===== config.mk =====
export PLATFORM = ihp-sg13g2
export DESIGN_NAME = sclk_burst_ctrl
export DESIGN_NICKNAME = d
export VERILOG_FILES = /design/src/rtl/sclk_burst_ctrl.sv
export SDC_FILE = /design/constraint.sdc
export NUM_CORES = 1
export LEC_CHECK = 0
export ABC_AREA = 1
export BUFFER_PORTS_ARGS = -buffer_cell sg13g2_buf_1
export CAP_MARGIN = 40
export CORE_MARGIN = 24
export CORE_UTILIZATION = 52
export DETAILED_ROUTE_END_ITERATION = 6
export PLACE_DENSITY_LB_ADDON = 0.1
export SYNTH_ARGS = -nofsm -noshare
export SYNTH_HDL_FRONTEND = slang
export SYNTH_SLANG_ARGS = --single-unit
export TNS_END_PERCENT = 30

===== constraint.sdc =====
create_clock -name clkin -period 1.4 [get_ports clkin]
set_input_delay 0 -clock clkin [delete_from_list [all_inputs] [get_ports clkin]]
set_output_delay 0 -clock clkin [all_outputs]
set_load 0.01 [all_outputs]

===== src/rtl/sclk_burst_ctrl.sv =====
// Serial-clock burst sequencer for the SPI engine: emits 2*nbits sclk edges at a
// programmable half-period, with CPOL/CPHA handling and shift/sample strobes.
module sclk_burst_ctrl #(
    parameter int DIV_W = 17,
    parameter int CNT_W = 6
) (
    input  logic             clkin,
    input  logic             rst,
    input  logic             start,
    input  logic             abort,
    input  logic [DIV_W-1:0] halfperiod,
    input  logic [CNT_W-1:0] nbits,
    input  logic             cpol,
    input  logic             cpha,
    output logic             busy,
    output logic             done,
    output logic             sclk,
    output logic             shift_stb,
    output logic             sample_stb
);

    typedef enum logic [1:0] {
        S_IDLE,
        S_LEAD,
        S_RUN,
        S_TAIL
    } state_t;

    state_t             state_q;
    logic [DIV_W-1:0]   hp_q;
    logic [DIV_W-1:0]   tc_q;
    logic [DIV_W-1:0]   tc_d;
    logic [CNT_W-1:0]   nbits_q;
    logic               cpol_q;
    logic               cpha_q;
    // One bit wider than nbits so 2*nbits edges never wrap
    logic [CNT_W:0]     ec_q;
    logic [CNT_W:0]     ec_d;
    logic               busy_q;
    logic               done_q;
    logic               sclk_q;
    logic               shift_q;
    logic               sample_q;

    logic               tick;
    logic               last_edge;
    logic               lead_edge;
    logic               edge_shift;
    logic               edge_sample;

    always_comb begin
        tick        = (tc_q == hp_q);
        tc_d        = tick ? '0 : tc_q + 1'b1;
        ec_d        = ec_q + 1'b1;
        last_edge   = (ec_d == {nbits_q, 1'b0});
        lead_edge   = ec_d[0];
        // The final trailing edge in CPHA=0 has no following bit to present
        edge_shift  = lead_edge ? cpha_q : (!cpha_q && !last_edge);
        edge_sample = lead_edge ? !cpha_q : cpha_q;
    end

    always_ff @(posedge clkin) begin
        if (rst) begin
            state_q  <= S_IDLE;
            hp_q     <= '0;
            tc_q     <= '0;
            nbits_q  <= '0;
            cpol_q   <= 1'b0;
            cpha_q   <= 1'b0;
            ec_q     <= '0;
            busy_q   <= 1'b0;
            done_q   <= 1'b0;
            sclk_q   <= 1'b0;
            shift_q  <= 1'b0;
            sample_q <= 1'b0;
        end else begin
            shift_q  <= 1'b0;
            sample_q <= 1'b0;
            done_q   <= 1'b0;
            case (state_q)
                S_IDLE: begin
                    sclk_q <= cpol;
                    tc_q   <= '0;
                    ec_q   <= '0;
                    if (start) begin
                        hp_q    <= halfperiod;
                        nbits_q <= nbits;
                        cpol_q  <= cpol;
                        cpha_q  <= cpha;
                        if (nbits != '0) begin
                            busy_q  <= 1'b1;
                            state_q <= S_LEAD;
                            shift_q <= !cpha;
                        end else begin
                            done_q <= 1'b1;
                        end
                    end
                end
                S_LEAD, S_RUN: begin
                    if (abort) begin
                        state_q <= S_IDLE;
                        busy_q  <= 1'b0;
                        sclk_q  <= cpol_q;
                        tc_q    <= '0;
                        ec_q    <= '0;
                    end else begin
                        tc_q <= tc_d;
                        if (tick) begin
                            sclk_q   <= ~sclk_q;
                            ec_q     <= ec_d;
                            shift_q  <= edge_shift;
                            sample_q <= edge_sample;
                            state_q  <= last_edge ? S_TAIL : S_RUN;
                        end
                    end
                end
                S_TAIL: begin
                    if (abort) begin
                        state_q <= S_IDLE;
                        busy_q  <= 1'b0;
                        sclk_q  <= cpol_q;
                        tc_q    <= '0;
                        ec_q    <= '0;
                    end else begin
                        tc_q <= tc_d;
                        if (tick) begin
                            state_q <= S_IDLE;
                            busy_q  <= 1'b0;
                            done_q  <= 1'b1;
                        end
                    end
                end
                default: begin
                    state_q <= S_IDLE;
                    busy_q  <= 1'b0;
                end
            endcase
        end
    end

    assign busy       = busy_q;
    assign done       = done_q;
    assign sclk       = sclk_q;
    assign shift_stb  = shift_q;
    assign sample_stb = sample_q;

endmodule


==> results of run 1 <==
[cell type report]
| class | count | share of cell area, % |
|---|---|---|
| sequential | 56 | 41.16 |
| multi-input combinational | 214 | 31.09 |
| timing repair buffer | 102 | 15.57 |
| tie | 56 | 6.066 |
| inverter | 51 | 4.170 |
| clock buffer | 9 | 1.950 |
[worst min-delay path, delay by kind of cell]
kind                   cells  cell delay (ps)
AOI/OAI and AO/OA          1               60
buffers and inverters      2              220
[layer usage]
metal	global-route usage [%]	wire [um]	vias to the layer above
Metal1	-	-	1383
Metal5	0	0	-
Metal3	9.919	4129	26
Metal2	14.47	4814	1075
Metal4	0	167	0
[registers in the layout (all words and copies together) (netlist names), 2 cells and up]
signal   flops
ec_q         7
nbits_q      6
tc_q        17
state_q      2
hp_q        17
[worst min path at each step]
stage                              start  cells past startpoint  slack [ps]                       to
after floorplan           halfperiod[13]                      2         100    hp_q[13]$_SDFFE_PP0P_
after global placement     halfperiod[9]                      3         160     hp_q[9]$_SDFFE_PP0P_
after detailed placement  halfperiod[12]                      3         160    hp_q[12]$_SDFFE_PP0P_
after CTS                            rst                      3          60     shift_stb$_SDFF_PP0_
after global routing                 rst                      3          60     shift_stb$_SDFF_PP0_
final                                rst                      3          80  state_q[0]$_SDFFE_PP0P_
[placed cells by master (no fill, tap or decap), types with 14 or more instances in the layout]
cell           synthesis  routed
xnor2_1               15      15
nor2_1                47      45
inv_1                 51      50
tiehi                  1      56
dfrbpq_1              56      48
a21oi_1               30      30
dlygate4sd3_1          0      25
nor3_1                18      14
o21ai_1               35      35
buf_1                 11      67
nand2_1               20      15
[cells by family after synthesis]
| kind of cell | Yosys count | share of synthesized area, % |
|---|---|---|
| compound gates | 70 | 12.64 |
| xor+xnor | 25 | 7.085 |
| buf+inv | 62 | 6.979 |
| flops | 56 | 53.56 |
| other cells | 1 | 0.1417 |
| simple gates | 119 | 19.59 |
[stage by stage]
stage               utilization (%)  hold slack [ps]  worst slack (ps)  power, mW  setup TNS [ps]
CTS                           69.61            63.36             9.540      3.130               0
detailed placement            63.81            163.2            -9.114      2.530          -9.114
floorplan                         -            99.46             61.65      2.450               0
global route                  71.71            64.90            -118.6      3.248           -1212
global placement              63.81            157.3             80.85      2.525               0
finish                        71.71            79.07            -3.655      3.119          -3.655
[power by group through the flow]
| stage | Combinational (mW) | Clock (mW) | Sequential (mW) |
|---|---|---|---|
| floorplan | 0.151 | 0 | 2.30 |
| global placement | 0.221 | 0 | 2.30 |
| detailed placement | 0.224 | 0 | 2.31 |
| CTS | 0.268 | 0.588 | 2.27 |
| global route | 0.322 | 0.647 | 2.28 |
| finish | 0.287 | 0.556 | 2.28 |
[what timing repair did]
item                                   in CTS  in global routing
hold buffers                               25                  0
setup endpoints to repair                   4                 27
cloned                                      0                  0
setup buffers                               0                  7
endpoints found under the hold margin      26                  0
resized for setup                           1                 28
pin swaps                                   0                 12
==> flow_results.org, run 1 <==
** Layout
- Synth-to-Final Area Change :: 30.82%
- The multi-input combinational cells in the finished layout cover a total of 2083 sq um.
- Fill cells in the final layout number 454.
- The repair_antennas step left the layout with diodes totalling 0.
- The sequential cells in the finished layout cover a total of 2758 sq um.
- In the final layout, the share of cells above drive strength 1 is 9.426%.
- Total number of nets in the final design :: 519
- Post-route cell area :: 6701 sq um
- Once layout is complete, the cells apart from fillers number 488.

** Timing
- Min Tclk post-route :: 1404 ps
- Setup repair after global routing could not meet its margin everywhere.
- Transition time at the pin with the least slew margin :: 279.2 ps
- Number of max-fanout violations in the final report :: 0
- Measured against its own limit, the worst slew margin works out to 88.86%.
- Maximum clock rate :: 712.4 MHz
- Crit share post-route :: 100.3%
- Worst setup skew after layout :: 1.806 ps
- Number of hold violations in the final report :: 0
- After layout, the worst setup slack is -3.655 ps.
- The final number of max-transition violations is 0.
- Setup violations remaining at the end of the flow were counted as 1.

** Pwr
- Standby leakage power :: 198.1 nW
- Combinational cell fraction of total power :: 9.2%
- In this run the power density over the cells is 465.5 nW/um^2.
- Portion of total power attributed to the clock network :: 17.8%
- Switching share of power :: 16.02%
- IR analysis of the VDD net gives a maximum drop of 5.004 mV.
- Internal power comes to 2.620 mW.
- Summed over all nets, the switching power comes to 499.6 uW.
- Per report_power, the sequential group accounts for 73.0% of the total.

** GRT
- The first global-routing pass estimated 14810 um of wire.
- Antenna violations before repair :: 0
- Entering global routing, the biggest net connects 9 pins.
- For this run, the total global-route usage over all layers was measured as 5.974%.
- Summed over all layers, the global routing overflow is 0.
- The number of global-route vias before repair is 2571.

** Floorplanning
- Die area :: 21680 sq um
- Pin placement for this block handled 34 I/O pins.
- From left edge to right edge, the die measures 147.2 um.
- Effective utilization at floorplan :: 54.82%
- Row count :: 25
- The design received a total of 0 well taps at floorplan.
- Die outline height :: 147.2 um
- Core ar. :: 9344 sq um

** Worst setup path
- Crit start category :: flip-flop
- Reg2Reg Launch Point :: tc_q[1]$_SDFF_PP0_
- Walking the worst path, the cells encountered are buf_2 -> xor2_1 -> a221oi_1 -> nand4_1 -> nor2_2 -> nand2_2 -> nand2_2 -> nor2_2 -> nor2_2 -> buf_2 -> nand2_2 -> o21ai_1 -> nor2_1.
- The critical path starts at tc_q[1]$_SDFF_PP0_.
- Of all nets on the critical path, the largest fanout is 3.
- The most critical setup path has its endpoint at ec_q[6]$_SDFFE_PP0P_.
- The number of buffers and inverters on the critical path is 2.
- The worst register-to-register path has a setup slack of -4 ps.
- On the critical path the largest part of the delay comes from simple AND/OR/NAND/NOR gates.
- Data arrives at the worst endpoint at 1520 ps.
- In this design, the stage delay of the slowest critical-path cell is 200 ps.
- Counting cells, the worst reg-to-reg path comes to 13.
- Required time of the worst setup path :: 1520 ps
- Among all stages on the critical path, the largest delay is contributed by dfrbpq_2.
- The worst register-to-register path ends at ec_q[6]$_SDFFE_PP0P_.
- Critical path class :: reg2reg
- STA classifies the critical path endpoint as a flip-flop.
- The critical path crosses 13 cells after its start point.

** Synthesis
- Summing every instance area after synthesis gives 5122 sq um.
- Of all cell types, the one taking the most synthesized area is dfrbpq_1.
- The most used flip-flop cell after synthesis is dfrbpq_1.
- For this run, the number of Yosys warnings is 1.
- In this run the mean area of a mapped cell was 15.38 sq um.
- Number of distinct library cells after synthesis :: 24
- By instance count, the leading cell after synthesis is dfrbpq_1.
- Top post-synthesis cells by area :: dfrbpq_1 (54%), nor2_1 (6.7%), o21ai_1 (6.2%)
- Synthesized netlist cell count :: 333
- The share of the Yosys chip area taken by registers is 53.56%.
- Yosys top cell area share :: 53.56%
- Synthesis inferred 56 register bits.
- Most numerous cell types in the synthesized netlist :: dfrbpq_1 (56), inv_1 (51), nor2_1 (47)

** Clock tree
- In this run the number of H-tree levels came out at 3.
- Cell at the root of the clock tree :: buf_4
- Clock latency on the worst-skew pair, taken at its later pin, is 230 ps.
- TritonCTS built the clock tree.
- Number of clock sinks :: 56
- Counting the buffers created by CTS gives 9.
- Clock-pin slew was measured on the worst setup and hold paths at 50 ps.
- The clock passes through at most 2 buffers.

** Placed design
- Summing all placed instances gives a cell area of 5962 sq um.
- HPWL after detailed placement :: 6950 um
- GPL Wtd Cong :: 0.4956
- Count of buffers from port buffering :: 33
- Total instance count after detailed placement :: 447

** Detailed routing
- Detailed-route via count :: 2484
- The count of nets left with antenna violations once routing finished came out at 0.
- Avg WL per Cell :: 18.67 um
- The first TritonRoute pass finished after 4 iterations.
- Dividing the detail-routed via count by the number of cells gives 5.090.
- Residual DRC count :: 0
- Routed Wire Length :: 9111 um
- Number of DRC markers after the initial detailed-route iteration :: 160

** Run
- Max capacitance violation total :: 0

** Status
- The flow ran to the end, but the final reports show violations.
- Violations in the final reports :: setup timing

** Hold path
- The worst hold path belongs to the class in2reg.
(Power assumes the default switching activity.)
==> run 2: changes to the inputs <==
- CAP_MARGIN: 40 -> not set
- CORE_UTILIZATION: 52 -> 55
- clock period: 1.4 -> 1.39 ns (I/O delays scaled with it)
==> run 2 against run 1 <==
The run still ends with setup timing unresolved. First-iteration DRC count down 20%. Combinational power up 3%. Clock skew up 4.3 ps. Via count up 1.7%. Power up 1.0%. Sequential share of layout area down 0.097 points. Largest cell class unchanged. Largest power group unchanged.
==> flow_results.org, run 2 (synthesis results as in run 1) <==
** Status
- Result of the run :: finished, violations left
- The final reports fail on setup timing.

** Hold path
- Worst Hold Path Cells :: 4 (+1)
- The worst hold path belongs to the class in2reg.

** Layout
- In the layout the commonest cells are buf_1 (66), tiehi (56), dfrbpq_1 (52), inv_1 (51), nor2_1 (41).
- The fraction of layout instances using a drive strength above 1 is 9.407% (-0.019 points).
- The area growth from synthesis to final layout is 30.78% (about the same).
- The final net count is 520 (+0.19%).
- Leaving out fill and tap cells, the most frequent cell in the layout is buf_1.
- Number of antenna diodes :: 0 (unchanged)
- The largest registers in the layout are hp_q x17, tc_q x17, ec_q x7.

** Pwr
- The design internal power was 2.638 mW (+0.68%).
- Switching share of power :: 16.29% (+0.28 points)
- PnR Total Power :: 3.151 mW (+1.0%)
- The peak supply drop came to 4.955 mV (-0.98%).
- Portion of total power attributed to the clock network :: 17.8% (about the same)
- The fraction of power consumed by combinational cells was 9.4% (+0.2 points).
- The total power divided by cell area came to 470.4 nW/um^2 (+1.0%).
- The reported net switching power is 513.4 uW (+2.8%).
- Part of the power in registers :: 72.8% (-0.2 points)
- Standby leakage power :: 166.2 nW (-16%)

** Worst setup path
- Series of cell instances along the critical path :: xor2_1 -> a221oi_1 -> nand4_1 -> nor2_2 -> nand2_2 -> nand2_2 -> nor2_2 -> nor2_2 -> buf_2 -> o21ai_1 -> nand2_1 -> nor2_2
- Tracing the worst setup path back leads to its startpoint at tc_q[1]$_SDFF_PP0_.
- The arrival time of the worst setup path is 1530 ps (about the same).
- The worst setup path is captured at a flip-flop.
- Worst R2R Path Depth :: 12 (-1)
- Required time of the worst setup path :: 1510 ps (about the same)
- The worst setup path is launched from a flip-flop.
- The logic depth of the worst setup path including buffers was 12 (-1).
- Kind of cell adding the most delay to the critical path :: simple AND/OR/NAND/NOR gates
- The worst register-to-register path ends at ec_q[5]$_SDFFE_PP0P_.
- CP dominant cell by count :: nor2_2
- Crit path max-delay cell type :: dfrbpq_2
- Critical path class :: reg2reg
- The setup slack of the worst register-to-register path came to -20 ps (-20 ps).
- Reg2Reg Launch Point :: tc_q[1]$_SDFF_PP0_
- The critical path ends at ec_q[5]$_SDFFE_PP0P_.
- The peak fanout along the critical path was 5 (+2).
- Delay of the slowest critical-path stage :: 210 ps (about the same)
- Worst path buffer plus inverter count :: 1 (-1)

** Detailed routing
- Residual DRC count :: 0 (unchanged)
- Routed Wire Length :: 9554 um (+4.9%)
- Drt pass-1 iters :: 4 (unchanged)
- The DRC marker count from the first detailed-route iteration was 128 (-20%).
- The count of antenna-violating nets left after detailed routing came to 0 (unchanged).
- Via/cell ratio :: 5.164 (+1.4%)
- The total number of vias was 2525 (+1.7%).
- Avg WL per Cell :: 19.54 um (+4.6%)

** Timing
- Transition time at the pin with the least slew margin :: 318.9 ps (+39.65 ps)
- The number of endpoints with negative hold slack in the final report was 0 (unchanged).
- The relative max-transition margin is 87.28% (-1.6 points).
- The setup skew after layout is 6.124 ps (+4.318 ps).
- The setup-violating endpoint count in the final report was 2 (+1).
- Maximum clock rate :: 708.9 MHz (-0.49%)
- The part of the cycle the worst path needs was 101.5% (+1.2 points).
- Min Tclk post-route :: 1411 ps (+6.899 ps)
- Unrepaired setup endpoints after global routing :: true
- The slack of the critical path is -20.55 ps (-16.90 ps).
- The number of max-fanout violations in the final report came to 0 (unchanged).
- Hold Slack :: 64.16 ps (-14.91 ps)
- The final number of max-transition violations was 0 (unchanged).

** Floorplanning
- The I/O pin count came to 34 (unchanged).
- Die outline height :: 144.5 um (-1.9%)
- Die area :: 20880 sq um (-3.7%)
- The area of the core came to 8753 sq um (-6.3%).
- The placement row count is 24 (-4.0%).
- The initial cell density of the core came to 58.52% (+3.7 points).
- The overall die width came to 144.5 um (-1.9%).
- The tap cell instance count was 0 (unchanged).

** Clock tree
- Clock latency reported for the late side of the worst-skew pair :: 230 ps (about the same)
- The count of clock tree sinks was 56 (unchanged).
- The number of buffers between clock root and the deepest sink came to 2 (unchanged).
- The TritonCTS buffer count was 9 (unchanged).
- Number of H-tree levels :: 3 (unchanged)
- TritonCTS built the clock tree.
- The cell sitting at the root of the clock tree is a buf_4.
- Clock-pin slew on the worst setup and hold paths :: 50 ps (about the same)

** GRT
- The maximum number of pins on one net before global-route repair came to 9 (unchanged).
- The wire length of the first global-routing pass came to 14970 um (+1.1%).
- The initial antenna violation count was 0 (unchanged).
- Global route overflow :: 0 (unchanged)
- The total track usage was 6.200% (+0.23 points).
- Vias in the first global route :: 2548 (-0.89%)

** Placed design
- The estimated wirelength of the detail-placed design was 7068 um (+1.7%).
- GPL Wtd Cong :: 0.5048 (+1.9%)
- The number of buffers inserted by port buffering came to 33 (unchanged).

** Run
- The max-capacitance violation count was 0 (unchanged).
[run 2: cell count changes in the layout (fill, tap and decap cells not counted), moves of 2 or more]
| cell | before | now |
|---|---|---|
| nor2_1 | 45 | 41 |
| buf_2 | 6 | 9 |
| dfrbpq_2 | 8 | 4 |
| nor3_1 | 14 | 16 |
| dfrbpq_1 | 48 | 52 |
| nor2_2 | 3 | 7 |
| nor3_2 | 7 | 5 |
[run 2: power by group through the flow]
stage / Clock [mW] / Combinational [mW] / Sequential, mW
finish: 0.561 / 0.296 / 2.29
global route: 0.642 / 0.328 / 2.29
CTS: 0.581 / 0.271 / 2.29
detailed placement: 0 / 0.226 / 2.32
global placement: 0 / 0.222 / 2.32
floorplan: 0 / 0.152 / 2.32
[run 2: final cells by class]
type / count / area (sq um)
timing repair buffer: 103 / 1040
multi-input combinational: 214 / 2094
tie: 56 / 406.4
fill: 383 / 2054
sequential: 56 / 2751
clock buffer: 9 / 130.6
inverter: 51 / 277.6
[run 2: repair_timing]
item                                   CTS  global route
endpoints found under the hold margin   26             0
setup endpoints to repair               10            28
hold buffers                            25             0
setup buffers                            2             5
resized for setup                        3            25
pin swaps                                2            10
[run 2: how the worst min path moves through the flow]
stage	start	to
after CTS	rst	cpol_q$_SDFFE_PP0P_
after floorplan	halfperiod[13]	hp_q[13]$_SDFFE_PP0P_
after global placement	halfperiod[7]	hp_q[7]$_SDFFE_PP0P_
after detailed placement	halfperiod[15]	hp_q[15]$_SDFFE_PP0P_
final	rst	cpol_q$_SDFFE_PP0P_
after global routing	rst	cpol_q$_SDFFE_PP0P_
[run 2: per-stage QoR]
stage | setup slack [ps] | util, % | cell area, sq um | instances | TNS, ps
floorplan | 51.65 | - | 5521 | 388 | 0
global placement | -33.84 | 68.35 | 5982 | 448 | -33.84
detailed placement | -41.78 | 68.35 | 5982 | 448 | -61.64
CTS | 7.203 | 74.85 | 6552 | 484 | 0
global route | -134.3 | 76.53 | 6699 | 489 | -1294
finish | -20.55 | 76.53 | 6699 | 489 | -39.68
[run 2: metal layers]
metal   global-route usage (%)  up-vias  routed length, um
Metal5                       0        -                  0
Metal3                   9.886       35               4172
Metal1                       -     1386                  -
Metal2                   15.55     1104               5184
Metal4                       0        0                197
[run 2: worst reg2reg max path, stage delays in order (launching register included)]
cell      delay [ps]
dfrbpq_2         210
xor2_1           100
a221oi_1         110
nand4_1          160
nor2_2           100
nand2_2           70
nand2_2           50
nor2_2            50
nor2_2           170
buf_2            140
o21ai_1           50
nand2_1           50
nor2_2            40
==> run 3: changes to the inputs <==
- CORE_MARGIN: 24 -> 25
- CORE_UTILIZATION: 55 -> 58
- REMOVE_ABC_BUFFERS: not set -> 1
==> run 3 against run 2 <==
The run still ends with setup timing unresolved. Utilization is 1.6 points higher. First-iteration DRC count is 26% higher. Wire length is 3.7% higher. Fmax is 3.1% lower. Die area is 0.73% lower. Critical endpoint is now tc_q[16]$_SDFF_PP0_.
==> flow_results.org, run 3 (synthesis results as in run 1) <==
** Detailed routing
- Detailed-route via count :: 2523 (-0.079%)
- Via/cell ratio :: 5.256 (+1.8%)
- The DRC marker count from the first detailed-route iteration came to 161 (+26%).
- The number of DRC violations after detailed routing was 0 (unchanged).
- The post-detailed-routing wire length is 9912 um (+3.7%).
- Drt pass-1 iters :: 4 (unchanged)
- Routed signal wires occupy layers up through Metal4.
- Routed wl Metal3 :: 3892 um (-6.7%)
- Avg WL per Cell :: 20.65 um (+5.7%)
- Routed length on Metal4 :: 462 um (+130%)
- Remaining antenna violation count :: 0 (unchanged)
- Wire length on Metal2 :: 5557 um (+7.2%)

** Placed design
- Count of buffers from port buffering :: 33 (unchanged)
- Placed Area :: 5891 sq um (-1.5%)
- The setup slack at placement was -74.25 ps (-32.46 ps).
- HPWL after detailed placement :: 7196 um (+1.8%)
- The global placement routability congestion was 0.4975 (-1.4%).

** Timing
- The setup skew after layout came to 7.584 ps (+1.460 ps).
- The slack of the critical path came to -65.08 ps (-44.52 ps).
- The slew of the pin with the lowest slew margin is 307.8 ps (-11.04 ps).
- The number of endpoints with negative hold slack in the final report was 0 (unchanged).
- Number of max-fanout violations in the final report :: 0 (unchanged)
- The part of the cycle the worst path needs was 104.7% (+3.2 points).
- Setup repair after global routing could not meet its margin everywhere.
- The relative max-transition margin was 87.72% (+0.44 points).
- Maximum clock rate :: 687.2 MHz (-3.1%)
- The final number of max-transition violations was 0 (unchanged).
- Endpoints failing setup :: 4 (+2)
- The setup TNS was -203.4 ps (-163.7 ps).
- Hold Slack :: 47.93 ps (-16.22 ps)
- Min Tclk post-route :: 1455 ps (+44.52 ps)

** Pwr
- The register share of total power was 72.8% (about the same).
- The part of the power in the clock network was 18.1% (+0.3 points).
- The post-route total power is 3.150 mW (about the same).
- The reported net switching power is 518.0 uW (+0.89%).
- The design internal power is 2.632 mW (-0.20%).
- Standby leakage power :: 150.7 nW (-9.3%)
- Combinational cell fraction of total power :: 9.1% (-0.3 points)
- The total power divided by cell area was 477.3 nW/um^2 (+1.5%).
- IR Drop Worst-Case VDD :: 3.597 mV (-27%)
- Switching share of power :: 16.44% (+0.15 points)

** Status
- Result of the run :: finished, violations left
- The final reports fail on setup timing.

** Layout
- Commonest non-fill, non-tap cell in the layout :: buf_1
- The fraction of layout instances using a drive strength above 1 is 8.333% (-1.1 points).
- The final net count came to 511 (-1.7%).
- Compared with the post-synthesis result, the final layout area differs by 28.87%.
- The area of all placed cells without fillers is 6601 sq um (-1.5%).
- Number of antenna diodes :: 0 (unchanged)
- Top library cells by usage in the layout, fill and taps aside :: buf_1 (62), tiehi (56), dfrbpq_1 (51), inv_1 (50), nor2_1 (43)
- The largest registers in the layout are hp_q x17, tc_q x17, ec_q x7.

** Floorplanning
- The total die area came to 20730 sq um (-0.73%).
- Chip width :: 144.0 um (-0.36%)
- The I/O pin count came to 34 (unchanged).
- The vertical die dimension was 144.0 um (-0.36%).
- Row count :: 24 (unchanged)
- Effective utilization at floorplan :: 60.63% (+2.1 points)
- Tapcell Cnt :: 0 (unchanged)
- The area of the core is 8448 sq um (-3.5%).

** GRT
- The number of global-route vias before repair came to 2589 (+1.6%).
- Global route overflow :: 0 (unchanged)
- Global router's overall resource usage :: 6.782% (+0.58 points)
- Wire length of the first global-routing pass :: 15340 um (+2.5%)
- The initial antenna violation count came to 0 (unchanged).
- The maximum number of pins on one net before global-route repair came to 9 (unchanged).

** Worst setup path
- The arrival time of the worst setup path is 1550 ps (+20 ps).
- The setup slack of the worst register-to-register path came to -70 ps (-40 ps).
- Capturing element type of the critical path :: flip-flop
- The maximum single-stage delay on the critical path was 210 ps (about the same).
- Reg2Reg Launch Point :: tc_q[1]$_SDFF_PP0_
- Critical path class :: reg2reg
- The largest individual stage delay along the critical path comes from the cell dfrbpq_2.
- Launch point of the critical path :: tc_q[1]$_SDFF_PP0_
- Maximum net fanout on the critical path :: 5 (unchanged)
- Worst R2R Path Depth :: 8 (-4)
- Last element of the critical path :: tc_q[16]$_SDFF_PP0_
- Required time of the worst setup path :: 1490 ps (-20 ps)
- Worst reg2reg endpoint :: tc_q[16]$_SDFF_PP0_
- Traced cell by cell, the critical path runs through nand2_2 -> nor3_2 -> nand4_1 -> nor3_2 -> nand4_1 -> nor3_2 -> nand4_1 -> a21oi_1.
- Crit start category :: flip-flop

** Clock tree
- Number of H-tree levels :: 3 (unchanged)
- Number of clock sinks :: 56 (unchanged)
- The TritonCTS buffer count was 9 (unchanged).
- The clock latency at the later pin of the worst-skew pair came to 230 ps (about the same).
- TritonCTS built the clock tree.
- Longest Clk Path Bufs :: 2 (unchanged)
- The cell sitting at the root of the clock tree is a buf_4.
- Clock-pin slew on the worst setup and hold paths :: 50 ps (about the same)

** Hold path
- Type of the worst min-delay path :: in2reg
- Worst Hold Path Cells :: 4 (unchanged)

** Run
- The max-capacitance violation count came to 0 (unchanged).
## run 3: worst min-delay path by stage
stage / from / slack [ps] / endpoint
2_1_floorplan: rst / 50 / shift_stb$_SDFF_PP0_
3_3_place_gp: halfperiod[10] / 160 / hp_q[10]$_SDFFE_PP0P_
3_5_place_dp: halfperiod[2] / 160 / hp_q[2]$_SDFFE_PP0P_
4_1_cts: rst / 40 / tc_q[14]$_SDFF_PP0_
5_1_grt: rst / 50 / tc_q[16]$_SDFF_PP0_
6_report: rst / 50 / tc_q[14]$_SDFF_PP0_
## run 3: metrics by stage
step / std cells / util, %
floorplan: 377 / -
global placement: 438 / 69.74
detailed placement: 438 / 69.74
CTS: 472 / 76.33
global route: 480 / 78.14
finish: 480 / 78.14
## run 3: what timing repair did
item,in CTS,in global routing
endpoints found under the hold margin,25,0
pin swaps,0,9
setup endpoints to repair,17,28
setup buffers,0,8
hold buffers,25,0
resized for setup,3,24
## run 3: power by group through the flow
stage	registers (mW)	clock network [mW]	logic, mW
CTS	2.29	0.581	0.271
finish	2.29	0.569	0.288
global placement	2.32	0	0.217
floorplan	2.32	0	0.145
detailed placement	2.32	0	0.225
global route	2.30	0.635	0.322
## run 3: critical path, delay by kind of cell (launching register included)
family | cells | cell delay [ps]
AO/OA/AOI/OAI | 1 | 120
flip-flops | 1 | 210
AND/OR/NAND/NOR | 7 | 990
## run 3: cell type report
class	count	area [sq um]
Sequential cell	56	2752
Multi-Input combinational cell	214	2067
Fill cell	371	1847
Timing Repair Buffer	94	965.3
Tie cell	56	406.4
Inverter	51	279.4
Clock buffer	9	130.6
## run 3: metal layers
layer | track usage (%) | vias up
Metal1 | - | 1367
Metal2 | 17.67 | 1088
Metal3 | 9.860 | 68
Metal4 | 0.6180 | 0
Metal5 | 0 | -
